==> src/rtl/hanoi_solver.sv <==
// ----------------------------------------------------------------------------
// hanoi_solver
//   Sequencer that drives the from/to move inputs of a towers-of-Hanoi puzzle
//   model. After start, issues the optimal 2^N-1 move sequence (one move per
//   non-stalled clock) that transfers the tower from peg A to peg B. Whenever
//   no real move is presented, from==to==A so the puzzle model holds.
//
//   Peg encoding: A=2'd0, B=2'd1, C=2'd2 (2'd3 never driven).
//
// Parameters
//   N   number of discs, 1..16
//   KW  width of move_count; 2^N-1 must fit in KW bits
//
// Ports
//   clock       in   single clock, rising edge
//   reset       in   asynchronous, active-high; returns to IDLE
//   start       in   level, sampled in IDLE only
//   stall       in   level, one registered no-op per stalled cycle
//   from/to     out  source/destination peg of the current move
//   move_valid  out  from/to hold a real move this cycle
//   busy        out  sequence in progress
//   done        out  all 2^N-1 moves issued (terminal until reset)
//   move_count  out  number of moves issued so far
//   err         out  only with HANOI_SOLVER_CHECK_EN: sticky shadow-count error
//
// Optional feature: define HANOI_SOLVER_CHECK_EN to add shadow disc counters
// per peg and the err output.
// ----------------------------------------------------------------------------
module hanoi_solver #(
    parameter int N  = 5,
    parameter int KW = N
) (
    input  logic          clock,
    input  logic          reset,
    input  logic          start,
    input  logic          stall,
    output logic [1:0]    from,
    output logic [1:0]    to,
    output logic          move_valid,
    output logic          busy,
    output logic          done,
    output logic [KW-1:0] move_count
`ifdef HANOI_SOLVER_CHECK_EN
    ,
    output logic          err
`endif
);

    typedef enum logic [1:0] {IDLE, RUN, FINISHED} state_t;

    localparam logic [1:0]  PEG_A = 2'd0;
    // k runs 1..2^N inclusive, hence one bit wider than move_count.
    localparam logic [KW:0] LAST_K = (KW+1)'((1 << N) - 1);

    state_t        r_state, w_state_next;
    logic [KW:0]   r_k, w_k_next;
    logic [1:0]    r_from, r_to, w_from_next, w_to_next;
    logic          r_valid, w_valid_next;
    logic          r_busy, w_busy_next;
    logic          r_done, w_done_next;
    logic [KW-1:0] r_count, w_count_next;
    logic          w_issue;

    function automatic logic [1:0] mod3(input logic [KW:0] x);
        return 2'(x % (KW+1)'(3));
    endfunction

    function automatic logic [1:0] swap12(input logic [1:0] p);
        return (p == 2'd1) ? 2'd2 : (p == 2'd2) ? 2'd1 : p;
    endfunction

    // Closed-form move k: returns {from, to}. Odd N mirrors pegs B and C so
    // the tower lands on B rather than C.
    function automatic logic [3:0] move_of(input logic [KW:0] k);
        logic [KW:0] km1;
        logic [1:0]  f, t;
        km1 = k - 1'b1;
        f   = mod3(k & km1);
        t   = mod3((k | km1) + 1'b1);
        if (N % 2 == 1) begin
            f = swap12(f);
            t = swap12(t);
        end
        return {f, t};
    endfunction

    // NOTE: every signal written here gets a default first so no path leaves
    // it unassigned, which would otherwise infer a latch.
    always_comb begin
        w_state_next = r_state;
        w_k_next     = r_k;
        w_from_next  = PEG_A;
        w_to_next    = PEG_A;
        w_valid_next = 1'b0;
        w_count_next = r_count;
        w_busy_next  = 1'b0;
        w_issue      = 1'b0;

        unique case (r_state)
            IDLE: begin
                if (start) begin
                    w_state_next = RUN;
                    w_busy_next  = 1'b1;
                    w_issue      = !stall;
                end
            end
            RUN: begin
                w_busy_next = 1'b1;
                w_issue     = !stall;
            end
            default: ; // FINISHED: terminal until reset
        endcase

        if (w_issue) begin
            {w_from_next, w_to_next} = move_of(r_k);
            w_valid_next = 1'b1;
            w_count_next = r_k[KW-1:0];
            w_k_next     = r_k + 1'b1;
            if (r_k == LAST_K) w_state_next = FINISHED;
        end

        // done lags the state by one edge: it rises on the edge after the
        // last move is registered.
        w_done_next = (r_state == FINISHED);
    end

    // NOTE: sequential state uses non-blocking assignments so every register
    // samples the pre-edge values, independent of statement order.
    always_ff @(posedge clock or posedge reset) begin
        if (reset) begin
            r_state <= IDLE;
            r_k     <= (KW+1)'(1);
            r_from  <= PEG_A;
            r_to    <= PEG_A;
            r_valid <= 1'b0;
            r_busy  <= 1'b0;
            r_done  <= 1'b0;
            r_count <= '0;
        end else begin
            r_state <= w_state_next;
            r_k     <= w_k_next;
            r_from  <= w_from_next;
            r_to    <= w_to_next;
            r_valid <= w_valid_next;
            r_busy  <= w_busy_next;
            r_done  <= w_done_next;
            r_count <= w_count_next;
        end
    end

    assign from       = r_from;
    assign to         = r_to;
    assign move_valid = r_valid;
    assign busy       = r_busy;
    assign done       = r_done;
    assign move_count = r_count;

`ifdef HANOI_SOLVER_CHECK_EN
    localparam int CW = (N < 2) ? 1 : $clog2(N + 1);

    logic [CW-1:0] r_cnt_a, r_cnt_b, r_cnt_c;
    logic [CW-1:0] w_src_cnt;
    logic          r_err;

    always_comb begin
        unique case (w_from_next)
            2'd0:    w_src_cnt = r_cnt_a;
            2'd1:    w_src_cnt = r_cnt_b;
            default: w_src_cnt = r_cnt_c;
        endcase
    end

    // Shadow counters track the move being registered on this edge; a valid
    // move never has from==to, so the source and destination updates never
    // collide on the same counter.
    always_ff @(posedge clock or posedge reset) begin
        if (reset) begin
            r_cnt_a <= CW'(N);
            r_cnt_b <= '0;
            r_cnt_c <= '0;
            r_err   <= 1'b0;
        end else begin
            if (w_valid_next) begin
                unique case (w_from_next)
                    2'd0:    r_cnt_a <= r_cnt_a - 1'b1;
                    2'd1:    r_cnt_b <= r_cnt_b - 1'b1;
                    default: r_cnt_c <= r_cnt_c - 1'b1;
                endcase
                unique case (w_to_next)
                    2'd0:    r_cnt_a <= r_cnt_a + 1'b1;
                    2'd1:    r_cnt_b <= r_cnt_b + 1'b1;
                    default: r_cnt_c <= r_cnt_c + 1'b1;
                endcase
            end
            if ((w_valid_next && (w_src_cnt == '0)) ||
                ((r_state == FINISHED) && (r_cnt_b != CW'(N))))
                r_err <= 1'b1;
        end
    end

    assign err = r_err;
`endif

endmodule

==> config.mk <==
export PLATFORM = ihp-sg13g2
export DESIGN_NAME = hanoi_solver
export DESIGN_NICKNAME = d
export VERILOG_FILES = /design/src/rtl/hanoi_solver.sv
export SDC_FILE = /design/constraint.sdc
export NUM_CORES = 1
export LEC_CHECK = 0
export ABC_AREA = 1
export BUFFER_PORTS_ARGS = -buffer_cell sg13g2_buf_2
export CAP_MARGIN = 30
export CORE_AREA = 20 20 83 86
export DETAILED_ROUTE_END_ITERATION = 12
export DIE_AREA = 0 0 103 106
export GPL_TIMING_DRIVEN = 1
export PLACE_DENSITY_LB_ADDON = 0.3
export SLEW_MARGIN = 20
export SYNTH_ARGS = -nofsm -noshare
export SYNTH_HDL_FRONTEND = slang
export SYNTH_SLANG_ARGS = --single-unit
==> constraint.sdc <==
create_clock -name clock -period 1.2 [get_ports clock]
set_input_delay 0.12 -clock clock [delete_from_list [all_inputs] [get_ports clock]]
set_output_delay 0.12 -clock clock [all_outputs]
set_load 0.05 [all_outputs]
==> flow_summary.html, run 1 <==
<table>
<tr><th>Metric</th><th>Value</th></tr>
<tr><th colspan="2">Clock tree</th></tr>
<tr><td>TritonCTS sink count</td><td>20</td></tr>
<tr><td>Level count of the clock H-tree</td><td>2</td></tr>
<tr><td>Buffer depth of the longest clock path</td><td>2</td></tr>
<tr><td>Cts bufs inserted</td><td>5</td></tr>
<tr><td>Root Buffer Master</td><td>sg13g2_buf_2</td></tr>
<tr><td>Clock latency at the later pin of the worst-skew pair</td><td>190 ps</td></tr>
<tr><td>Clock tree from TritonCTS</td><td>done</td></tr>
<tr><td>Clock-pin slew on the worst setup and hold paths</td><td>50 ps</td></tr>
<tr><td>Number of buffers inserted for hold repair after clock tree synthesis</td><td>0</td></tr>
<tr><th colspan="2">Routing</th></tr>
<tr><td>Routed len/inst</td><td>19.63 µm</td></tr>
<tr><td>Drt via density</td><td>5.555</td></tr>
<tr><td>Number of vias in the routed layout</td><td>1,011</td></tr>
<tr><td>Post-route ant nets</td><td>0</td></tr>
<tr><td>Length of the first detailed-routing pass in iterations</td><td>4</td></tr>
<tr><td>Drt total wl</td><td>3.572 mm</td></tr>
<tr><td>DRC Markers</td><td>0</td></tr>
<tr><td>Initial DRC Count</td><td>108</td></tr>
<tr><th colspan="2">Final layout</th></tr>
<tr><td>Number of fillers in the final layout</td><td>208</td></tr>
<tr><td>Number of antenna cells inserted</td><td>0</td></tr>
<tr><td>Synthesis-to-finish area growth</td><td>21.64%</td></tr>
<tr><td>Number of standard cells in the layout, taps in and fillers out</td><td>182</td></tr>
<tr><td>Fraction of layout cells with a size suffix above 1</td><td>33.52%</td></tr>
<tr><td>Leading cell type in the layout, fill and taps excluded</td><td>sg13g2_buf_1</td></tr>
<tr><td>Most frequent cells in the layout</td><td>24 x sg13g2_buf_1, 21 x sg13g2_buf_2, 19 x sg13g2_nand2_1</td></tr>
<tr><td>Final Util</td><td>64.04%</td></tr>
<tr><td>Count of nets after finishing</td><td>188</td></tr>
<tr><th colspan="2">Placed design</th></tr>
<tr><td>Number of placed instances, taps included</td><td>161</td></tr>
<tr><td>Half-perimeter wire length after placement</td><td>2.589 mm</td></tr>
<tr><td>Placer Congestion</td><td>0.4695</td></tr>
<tr><td>I/O Buffers</td><td>15</td></tr>
<tr><th colspan="2">Hold path</th></tr>
<tr><td>Path type of the worst min-delay path</td><td>in2reg</td></tr>
<tr><th colspan="2">Floorplanning</th></tr>
<tr><td>Die extent in x</td><td>103 µm</td></tr>
<tr><td>Starting density of the core</td><td>52.64%</td></tr>
<tr><td>Overall die area</td><td>10,920 µm²</td></tr>
<tr><td>Area of the core</td><td>3774 µm²</td></tr>
<tr><td>Well Taps</td><td>0</td></tr>
<tr><td>Row Count</td><td>16</td></tr>
<tr><td>Die outline height</td><td>106 µm</td></tr>
<tr><td>Ports</td><td>16</td></tr>
<tr><th colspan="2">Job</th></tr>
<tr><td>Total of max-cap violations</td><td>0</td></tr>
<tr><th colspan="2">Setup path</th></tr>
<tr><td>Max FO, Critical Path</td><td>5</td></tr>
<tr><td>Category of the worst setup path capture point</td><td>flop</td></tr>
<tr><td>Sort of element at the start of the critical path</td><td>flop</td></tr>
<tr><td>Type of the worst setup path</td><td>reg2reg</td></tr>
<tr><td>Arrival time at the worst endpoint</td><td>1300 ps</td></tr>
<tr><td>Data required time at the worst endpoint</td><td>1270 ps</td></tr>
<tr><th colspan="2">Power</th></tr>
<tr><td>Lkg Pwr</td><td>94.66 nW</td></tr>
<tr><td>Post-layout total power</td><td>1.206 mW</td></tr>
<tr><td>VDD IR max</td><td>4.519 mV</td></tr>
<tr><td>PD cells</td><td>498.8 nW/µm²</td></tr>
<tr><th colspan="2">Timing</th></tr>
<tr><td>Final Hold Fails</td><td>0</td></tr>
<tr><td>Number of slew-limit violations in the final report</td><td>0</td></tr>
<tr><td>Period Utilization, post-route</td><td>102.2%</td></tr>
<tr><td>RSZ-0062 raised after global routing</td><td>true</td></tr>
<tr><td>Transition at the pin with the smallest max-transition slack</td><td>194.5 ps</td></tr>
<tr><td>Clock skew after layout</td><td>3.102 ps</td></tr>
<tr><td>Fin crit period</td><td>1226 ps</td></tr>
<tr><td>Remaining max-slew budget at the tightest pin</td><td>92.24%</td></tr>
<tr><td>Number of max-fanout violations in the final report</td><td>0</td></tr>
<tr><td>Post-layout worst setup margin</td><td>-25.95 ps</td></tr>
<tr><td>Highest clock rate</td><td>0.8157 GHz</td></tr>
<tr><td>Number of failing setup endpoints in the final timing report</td><td>2</td></tr>
<tr><th colspan="2">GRT</th></tr>
<tr><td>Maximum number of pins on one net before global-route repair</td><td>8</td></tr>
<tr><td>Antenna violations before repair</td><td>0</td></tr>
<tr><td>Global-route wire length before repair</td><td>5.342 mm</td></tr>
<tr><td>Global-route usage over all layers</td><td>4.460%</td></tr>
<tr><td>Number of global-route vias before repair</td><td>934</td></tr>
<tr><td>Overflow left after global routing</td><td>0</td></tr>
<tr><th colspan="2">Outcome</th></tr>
<tr><td>Failing checks</td><td>negative setup slack</td></tr>
<tr><td>Run status</td><td>finished, violations left</td></tr>
<tr><th colspan="2">Yosys</th></tr>
<tr><td>Synthesized area per cell</td><td>14.40 µm²</td></tr>
<tr><td>Number of flip-flops and latches in the synthesized netlist</td><td>20</td></tr>
<tr><td>Instance count of the mapped netlist</td><td>138</td></tr>
<tr><td>Post-synthesis cell area</td><td>1987 µm²</td></tr>
<tr><td>Post-Syn Nets</td><td>142</td></tr>
<tr><td>YS warnings</td><td>1</td></tr>
<tr><td>Share of the yosys chip area belonging to registers</td><td>49.32%</td></tr>
<tr><td>Number of distinct library cell variants in the gate-level netlist after synthesis</td><td>19</td></tr>
</table>
## worst paths after layout
path,from,to,slack [ps],cells past startpoint
worst max register to register,r_k[2],from[1],-30,11
worst min register to register,r_state[0],done,280,1
worst max-delay path,r_k[2],from[1],-30,11
worst min-delay path,start,busy,170,3
min in group asynchronous,reset,move_valid,260,2
max in group asynchronous,reset,busy,680,3
## metrics by stage
step | setup WS, ps | TNS [ps] | instance area [µm²] | hold slack, ps
floorplan | 117.2 | 0 | 1987 | 242.0
global placement | 32.95 | 0 | 2174 | 258.3
finish | -25.95 | -45.72 | 2417 | 166.7
CTS | 4.998 | 0 | 2248 | 156.0
global route | -104.0 | -362.6 | 2417 | 177.7
detailed placement | -44.12 | -71.97 | 2174 | 272.1
## flip-flops by register name, indices dropped and copies added, names as in the netlist
signal / count
r_state: 2
move_valid: 1
busy: 1
from: 2
to: 2
done: 1
move_count: 5
r_k: 6
## kinds of logic after synthesis
family | share of synthesized area [%]
AOI/OAI and AO/OA | 6.484
xor gates and xnor gates | 4.384
buffers and inverters | 6.484
DFF | 49.32
and+or+nand+nor | 33.33
## final cells by class
cell class | instances | area, µm² | area share (%)
Inverter | 19 | 114.3 | 4.730
Clock buffer | 5 | 45.36 | 1.877
Multi-Input combinational cell | 98 | 950.7 | 39.34
Sequential cell | 20 | 987.0 | 40.84
Timing Repair Buffer | 40 | 319.3 | 13.21
## report_power, final
| group | switching [mW] | internal [mW] |
|---|---|---|
| clock | 0.127 | 0.0826 |
| sequential | 0.00623 | 0.883 |
| combinational | 0.0693 | 0.0377 |
| total | 0.203 | 1.00 |
## timing repair
action                                  4_1_cts  5_1_grt
pin swaps                                     1       11
gates resized for setup                       5       18
setup buffers                                 2       14
endpoints found under the setup margin        3        6
## synth_stat cells
cell             number  area share, %
sg13g2_nor3_2         2            1.6
sg13g2_nand2_1       29             11
sg13g2_buf_4          1           0.73
sg13g2_a21oi_2        2            1.5
sg13g2_o21ai_1        5            2.3
sg13g2_nand2b_1       3            1.4
sg13g2_nor2_1        21            7.7
sg13g2_nand2_2        6            3.3
sg13g2_a21oi_1        6            2.7
sg13g2_inv_1         15            4.1
sg13g2_nor3_1         2           0.91
sg13g2_dfrbpq_1      20             49
sg13g2_inv_4          1           0.55
sg13g2_nor2_2         3            1.6
sg13g2_nand3_1        8            3.7
sg13g2_xnor2_1        6            4.4
sg13g2_nor2b_1        2           0.91
sg13g2_nand4_1        3            1.6
sg13g2_inv_2          3            1.1
## layer usage
metal | wire length [µm] | up-vias | GRT usage [%]
Metal5 | 0 | - | 0
Metal4 | 112 | 0 | 0
Metal3 | 1379 | 27 | 6.320
Metal2 | 2081 | 447 | 12.46
Metal1 | - | 537 | -
## worst max-delay path: stages (launching register included)
cell             delay, ps
sg13g2_dfrbpq_2        220
sg13g2_nor2_2          100
sg13g2_nand2_1         100
sg13g2_nand2_1          70
sg13g2_nand4_1         130
sg13g2_buf_1           100
sg13g2_nand2_1          40
sg13g2_nand2_1          70
sg13g2_o21ai_1          60
sg13g2_nand2b_1        120
sg13g2_nand2_2          50
sg13g2_nor2_1           50
Power figures use the tool's default switching activity.
==> run 2, diff against run 1 <==
- CTS_BUF_LIST: default -> sg13g2_buf_16
==> run 2 against run 1 <==
  * The flow now finishes without violations
  * Final cell count unchanged
  * Wire length up 1.1%
  * Core utilization up 4.8 points
  * Critical path depth up 2
  * Largest power group unchanged
==> flow_summary.html, run 2 (same netlist as run 1, synthesis figures left out) <==
<table>
<tr><th>Metric</th><th>Value</th></tr>
<tr><th colspan="2">Timing</th></tr>
<tr><td>Highest clock rate</td><td>0.8350 GHz</td></tr>
<tr><td>Fin crit period</td><td>1198 ps</td></tr>
<tr><td>Number of slew-limit violations in the final report</td><td>0</td></tr>
<tr><td>Clock skew after layout</td><td>1.778 ps</td></tr>
<tr><td>Remaining max-slew budget at the tightest pin</td><td>92.09%</td></tr>
<tr><td>Transition at the pin with the smallest max-transition slack</td><td>198.3 ps</td></tr>
<tr><td>Final Hold Fails</td><td>0</td></tr>
<tr><td>RSZ-0062 raised after global routing</td><td>true</td></tr>
<tr><td>Worst slack on hold paths</td><td>203.5 ps</td></tr>
<tr><td>Number of max-fanout violations in the final report</td><td>0</td></tr>
<tr><td>Number of failing setup endpoints in the final timing report</td><td>0</td></tr>
<tr><td>Period Utilization, post-route</td><td>99.80%</td></tr>
<tr><th colspan="2">GRT</th></tr>
<tr><td>Maximum number of pins on one net before global-route repair</td><td>8</td></tr>
<tr><td>Metal4 usage</td><td>0.5057%</td></tr>
<tr><td>Global-route track usage on Metal2</td><td>12.69%</td></tr>
<tr><td>Global-route wire length before repair</td><td>5.436 mm</td></tr>
<tr><td>Overflow left after global routing</td><td>0</td></tr>
<tr><td>Global-route usage over all layers</td><td>4.595%</td></tr>
<tr><td>Number of global-route vias before repair</td><td>949</td></tr>
<tr><td>Global routing usage on Metal3</td><td>6.254%</td></tr>
<tr><td>Antenna violations before repair</td><td>0</td></tr>
<tr><td>Global route hottest layer</td><td>Metal2</td></tr>
<tr><th colspan="2">Clock tree</th></tr>
<tr><td>Cts bufs inserted</td><td>5</td></tr>
<tr><td>Clock-pin slew on the worst setup and hold paths</td><td>20 ps</td></tr>
<tr><td>Clock latency at the later pin of the worst-skew pair</td><td>130 ps</td></tr>
<tr><td>TritonCTS sink count</td><td>20</td></tr>
<tr><td>Clock tree from TritonCTS</td><td>done</td></tr>
<tr><td>Level count of the clock H-tree</td><td>2</td></tr>
<tr><td>Root Buffer Master</td><td>sg13g2_buf_16</td></tr>
<tr><td>Buffer depth of the longest clock path</td><td>2</td></tr>
<tr><th colspan="2">Final layout</th></tr>
<tr><td>Final Util</td><td>68.80%</td></tr>
<tr><td>Register containing the most flip-flops in the final layout</td><td>r_k</td></tr>
<tr><td>Leading cell type in the layout, fill and taps excluded</td><td>sg13g2_buf_1</td></tr>
<tr><td>Fraction of layout cells with a size suffix above 1</td><td>33.52%</td></tr>
<tr><td>Synthesis-to-finish area growth</td><td>30.69%</td></tr>
<tr><td>Count of nets after finishing</td><td>188</td></tr>
<tr><td>Number of antenna cells inserted</td><td>0</td></tr>
<tr><td>Number of fillers in the final layout</td><td>183</td></tr>
<tr><td>Max reg flops</td><td>6</td></tr>
<tr><td>Most frequent cells in the layout</td><td>23 x sg13g2_buf_1, 20 x sg13g2_nand2_1, 17 x sg13g2_buf_2</td></tr>
<tr><th colspan="2">Setup path</th></tr>
<tr><td>Max FO, Critical Path</td><td>5</td></tr>
<tr><td>Largest stage delay, worst path</td><td>220 ps</td></tr>
<tr><td>Sort of element at the start of the critical path</td><td>flop</td></tr>
<tr><td>Arrival time at the worst endpoint</td><td>1200 ps</td></tr>
<tr><td>Data required time at the worst endpoint</td><td>1210 ps</td></tr>
<tr><td>Cell chain of the critical path</td><td>inv_4 &gt; nand2_2 &gt; nand2_2 &gt; buf_1 &gt; nand3_1 &gt; nand3_1 &gt; nand2_2 &gt; nand2_2 &gt; a21oi_2 &gt; nor2_2 &gt; nand2_1 &gt; nand2_1 &gt; nor2_1</td></tr>
<tr><td>Type of the worst setup path</td><td>reg2reg</td></tr>
<tr><td>Master of the slowest instance on the critical path</td><td>sg13g2_dfrbpq_2</td></tr>
<tr><td>Most numerous cell on the critical path</td><td>sg13g2_nand2_2</td></tr>
<tr><td>Category of the worst setup path capture point</td><td>flop</td></tr>
<tr><th colspan="2">Floorplanning</th></tr>
<tr><td>Well Taps</td><td>0</td></tr>
<tr><td>Die outline height</td><td>106 µm</td></tr>
<tr><td>Ports</td><td>16</td></tr>
<tr><td>Starting density of the core</td><td>52.64%</td></tr>
<tr><td>Row Count</td><td>16</td></tr>
<tr><td>Overall die area</td><td>10,920 µm²</td></tr>
<tr><td>Area of the core</td><td>3774 µm²</td></tr>
<tr><td>Die extent in x</td><td>103 µm</td></tr>
<tr><th colspan="2">Power</th></tr>
<tr><td>PD cells</td><td>695.4 nW/µm²</td></tr>
<tr><td>Share of total power in sequential cells</td><td>49.7%</td></tr>
<tr><td>Lkg Pwr</td><td>91.64 nW</td></tr>
<tr><td>Net load switching power</td><td>0.2712 mW</td></tr>
<tr><td>Relative contribution of combinational cells to total power</td><td>5.9%</td></tr>
<tr><td>Clock network fraction of design power</td><td>44.4%</td></tr>
<tr><td>Sw Share</td><td>15.02%</td></tr>
<tr><td>VDD IR max</td><td>3.275 mV</td></tr>
<tr><td>P_int</td><td>1.534 mW</td></tr>
<tr><th colspan="2">Routing</th></tr>
<tr><td>Routed len/inst</td><td>19.85 µm</td></tr>
<tr><td>Post-route ant nets</td><td>0</td></tr>
<tr><td>DRC Markers</td><td>0</td></tr>
<tr><td>Initial DRC Count</td><td>74</td></tr>
<tr><td>Drt total wl</td><td>3.612 mm</td></tr>
<tr><td>Drt via density</td><td>5.505</td></tr>
<tr><td>Length of the first detailed-routing pass in iterations</td><td>4</td></tr>
<tr><td>Number of vias in the routed layout</td><td>1,002</td></tr>
<tr><th colspan="2">Placed design</th></tr>
<tr><td>I/O Buffers</td><td>15</td></tr>
<tr><td>Placer Congestion</td><td>0.4695</td></tr>
<tr><td>Half-perimeter wire length after placement</td><td>2.589 mm</td></tr>
<tr><th colspan="2">Job</th></tr>
<tr><td>Total of max-cap violations</td><td>0</td></tr>
<tr><th colspan="2">Hold path</th></tr>
<tr><td>Path type of the worst min-delay path</td><td>in2reg</td></tr>
<tr><th colspan="2">Outcome</th></tr>
<tr><td>Run status</td><td>finished, final reports clean</td></tr>
</table>
## run 2: power groups by stage
stage | clock [mW] | combinational (mW) | sequential [mW]
floorplan | 0 | 0.0515 | 0.912
global placement | 0 | 0.0854 | 0.899
detailed placement | 0 | 0.0884 | 0.900
CTS | 0.810 | 0.0899 | 0.894
global route | 0.828 | 0.118 | 0.898
finish | 0.801 | 0.107 | 0.897
## run 2: timing repair
action	4_1_cts	5_1_grt
pin swaps	1	16
endpoints found under the setup margin	3	6
setup buffers	1	15
hold buffers	0	0
gates resized for setup	3	20
## run 2: worst paths after layout
| check | start | end | slack [ps] | depth (start not counted) |
|---|---|---|---|---|
| min reg2reg | r_state[1] | busy | 280 | 1 |
| min | start | busy | 200 | 3 |
| min in group asynchronous | reset | move_valid | 320 | 2 |
| max in group asynchronous | reset | r_state[0] | 610 | 3 |
| max | r_k[1] | to[0] | 2 | 13 |
| max reg2reg | r_k[1] | to[0] | 2 | 13 |
## run 2: layout make-up
type                            instances  area, µm²  area share, %
Sequential cell                        20      987.0          38.02
Timing Repair Buffer                   40      321.1          12.37
Inverter                               19      114.3          4.403
Multi-Input combinational cell         98      947.1          36.48
Clock buffer                            5      226.8          8.735
## run 2: metrics by stage
stage / TNS (ps) / cell area [µm²] / power (mW) / setup WS [ps] / std cells
detailed placement: -71.97 / 2174 / 0.9881 / -44.12 / 161
floorplan: 0 / 1987 / 0.9634 / 117.2 / 138
finish: 0 / 2596 / 1.806 / 2.421 / 182
global route: -218.7 / 2596 / 1.844 / -81.23 / 182
global placement: 0 / 2174 / 0.9843 / 32.95 / 161
CTS: 0 / 2419 / 1.794 / 5.272 / 167
## run 2: layer usage
metal | wire length [µm] | vias up
Metal1 | - | 538
Metal3 | 1336 | 32
Metal5 | 0 | -
Metal2 | 2037 | 432
Metal4 | 238 | 0
## run 2: worst max-delay path: cells and delay by family (launching register included)
kind                   cells  cell delay (ps)
AO/OA/AOI/OAI              1              110
buffers and inverters      2              130
flip-flops                 1              220
AND/OR/NAND/NOR           10              610
==> run 3, diff against run 2 <==
- RECOVER_POWER: default -> 100
==> run 3 against run 2 <==
  * The flow now finishes with violations (negative setup slack)
  * Sequential share of layout area is 0.38 points higher
  * Final cell count stayed put
  * Fmax is 0.67% lower
  * Global-route usage stayed put
  * Power is 0.17% lower
  * Sequential power hardly changed
  * Flip-flop and latch count stayed put
  * Setup slack worse by 8.1 ps
  * Count of clock-buffer cells in the layout stayed put
  * Core utilization is 0.67 points lower
  * Wire length is 0.94% higher
  * Largest cell class unchanged
  * Largest power group unchanged
==> flow_summary.html, run 3 (same netlist as run 1, synthesis figures left out) <==
<table>
<tr><th>Metric</th><th>Value</th></tr>
<tr><th colspan="2">Routing</th></tr>
<tr><td>Amount of wire on Metal3 after detailed routing</td><td>1.364 mm</td></tr>
<tr><td>Number of vias in the routed layout</td><td>1,013</td></tr>
<tr><td>DRC Markers</td><td>0</td></tr>
<tr><td>Routed len/inst</td><td>20.03 µm</td></tr>
<tr><td>Length of the first detailed-routing pass in iterations</td><td>4</td></tr>
<tr><td>Initial DRC Count</td><td>83</td></tr>
<tr><td>Drt total wl</td><td>3.646 mm</td></tr>
<tr><td>Drt via density</td><td>5.566</td></tr>
<tr><td>Metal4 wirelength from detailed routing</td><td>163 µm</td></tr>
<tr><td>Post-route ant nets</td><td>0</td></tr>
<tr><td>Metal2 routed wirelength after detailed routing</td><td>2.118 mm</td></tr>
<tr><th colspan="2">Floorplanning</th></tr>
<tr><td>Well Taps</td><td>0</td></tr>
<tr><td>Row Count</td><td>16</td></tr>
<tr><td>Area of the core</td><td>3774 µm²</td></tr>
<tr><td>Overall die area</td><td>10,920 µm²</td></tr>
<tr><td>Starting density of the core</td><td>52.64%</td></tr>
<tr><td>Die outline height</td><td>106 µm</td></tr>
<tr><td>Ports</td><td>16</td></tr>
<tr><td>Die extent in x</td><td>103 µm</td></tr>
<tr><th colspan="2">Clock tree</th></tr>
<tr><td>TritonCTS sink count</td><td>20</td></tr>
<tr><td>Level count of the clock H-tree</td><td>2</td></tr>
<tr><td>Cts bufs inserted</td><td>5</td></tr>
<tr><td>Buffer depth of the longest clock path</td><td>2</td></tr>
<tr><td>Clock-pin slew on the worst setup and hold paths</td><td>20 ps</td></tr>
<tr><td>Root Buffer Master</td><td>sg13g2_buf_16</td></tr>
<tr><td>Clock latency at the later pin of the worst-skew pair</td><td>130 ps</td></tr>
<tr><td>Number of buffers inserted for hold repair after clock tree synthesis</td><td>0</td></tr>
<tr><td>Clock tree from TritonCTS</td><td>done</td></tr>
<tr><th colspan="2">Power</th></tr>
<tr><td>VDD IR max</td><td>4.382 mV</td></tr>
<tr><td>Clock network fraction of design power</td><td>44.4%</td></tr>
<tr><td>Lkg Pwr</td><td>90.97 nW</td></tr>
<tr><td>Post-layout total power</td><td>1.802 mW</td></tr>
<tr><td>Share of total power in sequential cells</td><td>49.7%</td></tr>
<tr><td>Relative contribution of combinational cells to total power</td><td>5.9%</td></tr>
<tr><td>PD cells</td><td>701.1 nW/µm²</td></tr>
<tr><td>P_int</td><td>1.532 mW</td></tr>
<tr><td>Sw Share</td><td>14.99%</td></tr>
<tr><td>Net load switching power</td><td>0.2702 mW</td></tr>
<tr><th colspan="2">Timing</th></tr>
<tr><td>Highest clock rate</td><td>0.8294 GHz</td></tr>
<tr><td>Number of failing setup endpoints in the final timing report</td><td>1</td></tr>
<tr><td>Final Hold Fails</td><td>0</td></tr>
<tr><td>Clock skew after layout</td><td>1.727 ps</td></tr>
<tr><td>Post-layout worst setup margin</td><td>-5.650 ps</td></tr>
<tr><td>Number of max-fanout violations in the final report</td><td>0</td></tr>
<tr><td>Remaining max-slew budget at the tightest pin</td><td>90.79%</td></tr>
<tr><td>RSZ-0062 raised after global routing</td><td>true</td></tr>
<tr><td>Period Utilization, post-route</td><td>100.5%</td></tr>
<tr><td>Number of slew-limit violations in the final report</td><td>0</td></tr>
<tr><td>Fin crit period</td><td>1206 ps</td></tr>
<tr><td>Transition at the pin with the smallest max-transition slack</td><td>230.8 ps</td></tr>
<tr><th colspan="2">Placed design</th></tr>
<tr><td>Half-perimeter wire length after placement</td><td>2.589 mm</td></tr>
<tr><td>I/O Buffers</td><td>15</td></tr>
<tr><td>Placer Congestion</td><td>0.4695</td></tr>
<tr><td>Total cell area at the placement stage</td><td>2174 µm²</td></tr>
<tr><th colspan="2">Setup path</th></tr>
<tr><td>Category of the worst setup path capture point</td><td>flop</td></tr>
<tr><td>Minimum setup slack among reg-to-reg paths</td><td>-6 ps</td></tr>
<tr><td>Max FO, Critical Path</td><td>5</td></tr>
<tr><td>Reg2Reg Launch Point</td><td>r_k[1]</td></tr>
<tr><td>Worst reg-to-reg path cell count</td><td>13</td></tr>
<tr><td>Sort of element at the start of the critical path</td><td>flop</td></tr>
<tr><td>Arrival time at the worst endpoint</td><td>1210 ps</td></tr>
<tr><td>Type of the worst setup path</td><td>reg2reg</td></tr>
<tr><td>Data required time at the worst endpoint</td><td>1210 ps</td></tr>
<tr><td>Endpoint of the worst register-to-register path</td><td>to[0]</td></tr>
<tr><th colspan="2">Hold path</th></tr>
<tr><td>Hold wc startpoint</td><td>start</td></tr>
<tr><td>Hold-critical path endpoint</td><td>busy</td></tr>
<tr><td>Hold path depth</td><td>3</td></tr>
<tr><td>Path type of the worst min-delay path</td><td>in2reg</td></tr>
<tr><th colspan="2">Final layout</th></tr>
<tr><td>Fraction of layout cells with a size suffix above 1</td><td>26.37%</td></tr>
<tr><td>Synthesis-to-finish area growth</td><td>29.41%</td></tr>
<tr><td>Leading cell type in the layout, fill and taps excluded</td><td>sg13g2_buf_1</td></tr>
<tr><td>Fin area</td><td>2571 µm²</td></tr>
<tr><td>Number of antenna cells inserted</td><td>0</td></tr>
<tr><td>Register containing the most flip-flops in the final layout</td><td>r_k</td></tr>
<tr><td>Final Util</td><td>68.13%</td></tr>
<tr><td>Max reg flops</td><td>6</td></tr>
<tr><td>Count of nets after finishing</td><td>188</td></tr>
<tr><td>Most frequent cells in the layout</td><td>35 x sg13g2_buf_1, 20 x sg13g2_nand2_1, 16 x sg13g2_nor2_1, 16 x sg13g2_dfrbpq_1</td></tr>
<tr><th colspan="2">Job</th></tr>
<tr><td>Total of max-cap violations</td><td>0</td></tr>
<tr><th colspan="2">GRT</th></tr>
<tr><td>Maximum number of pins on one net before global-route repair</td><td>8</td></tr>
<tr><td>Global-route wire length before repair</td><td>5.436 mm</td></tr>
<tr><td>Overflow left after global routing</td><td>0</td></tr>
<tr><td>Global-route usage over all layers</td><td>4.595%</td></tr>
<tr><td>Number of global-route vias before repair</td><td>949</td></tr>
<tr><td>Antenna violations before repair</td><td>0</td></tr>
<tr><th colspan="2">Outcome</th></tr>
<tr><td>Failing checks</td><td>negative setup slack</td></tr>
<tr><td>Run status</td><td>finished, violations left</td></tr>
</table>
-- run 3: cell types whose count changed in the layout (fill, tap and decap cells not counted) --
cell | before | now
sg13g2_nor2_1 | 15 | 16
sg13g2_buf_2 | 17 | 5
sg13g2_buf_1 | 23 | 35
sg13g2_nor2_2 | 9 | 8
-- run 3: how the worst max path moves through the flow --
stage | start | end | slack (ps) | cells after the start
global route | r_k[1] | to[0] | -80 | 13
global placement | r_k[0] | to[1] | 30 | 12
CTS | r_k[1] | to[1] | 5 | 13
detailed placement | r_k[1] | to[1] | -40 | 13
floorplan | r_k[1] | to[1] | 120 | 11
finish | r_k[1] | to[0] | -6 | 13
-- run 3: layout make-up --
class,count,area [µm²]
fill,193,1203
sequential,20,987.0
multi-input combinational,98,943.5
timing repair buffer,40,299.4
clock buffer,5,226.8
inverter,19,114.3
-- run 3: power groups by stage --
stage,clock [mW],combinational (mW),sequential (mW)
after CTS,0.810,0.0899,0.894
after global placement,0,0.0854,0.899
after detailed placement,0,0.0884,0.900
after global routing,0.828,0.116,0.898
final,0.800,0.106,0.897
after floorplan,0,0.0515,0.912
-- run 3: critical path: stages (launching register included) --
cell and delay, ps:
sg13g2_dfrbpq_2 220, sg13g2_inv_4 40, sg13g2_nand2_2 40, sg13g2_nand2_2 100
sg13g2_buf_1 90, sg13g2_nand3_1 40, sg13g2_nand3_1 110, sg13g2_nand2_2 80
sg13g2_nand2_2 70, sg13g2_a21oi_2 110, sg13g2_nor2_2 50, sg13g2_nand2_1 30
sg13g2_nand2_1 50, sg13g2_nor2_1 60
-- run 3: stage by stage --
stage                     cells  setup TNS, ps  hold slack [ps]  worst slack, ps
final                       182         -5.650            220.6           -5.650
after global placement      161              0            258.3            32.95
after CTS                   167              0            209.8            5.272
after detailed placement    161         -71.97            272.1           -44.12
after global routing        182         -223.5            246.5           -81.23
after floorplan             138              0            242.0            117.2
-- run 3: routing by layer --
layer	GRT usage, %	vias up	share of wire [%]
Metal1	-	537	-
Metal2	12.69	449	58
Metal3	6.254	27	37
Metal4	0.5057	0	4.5
Metal5	0	-	0
-- run 3: repair_timing --
| item | 4_1_cts | 5_1_grt |
|---|---|---|
| gates resized for setup | 3 | 20 |
| setup buffers | 1 | 15 |
| pin swaps | 1 | 16 |
| endpoints found under the setup margin | 3 | 6 |
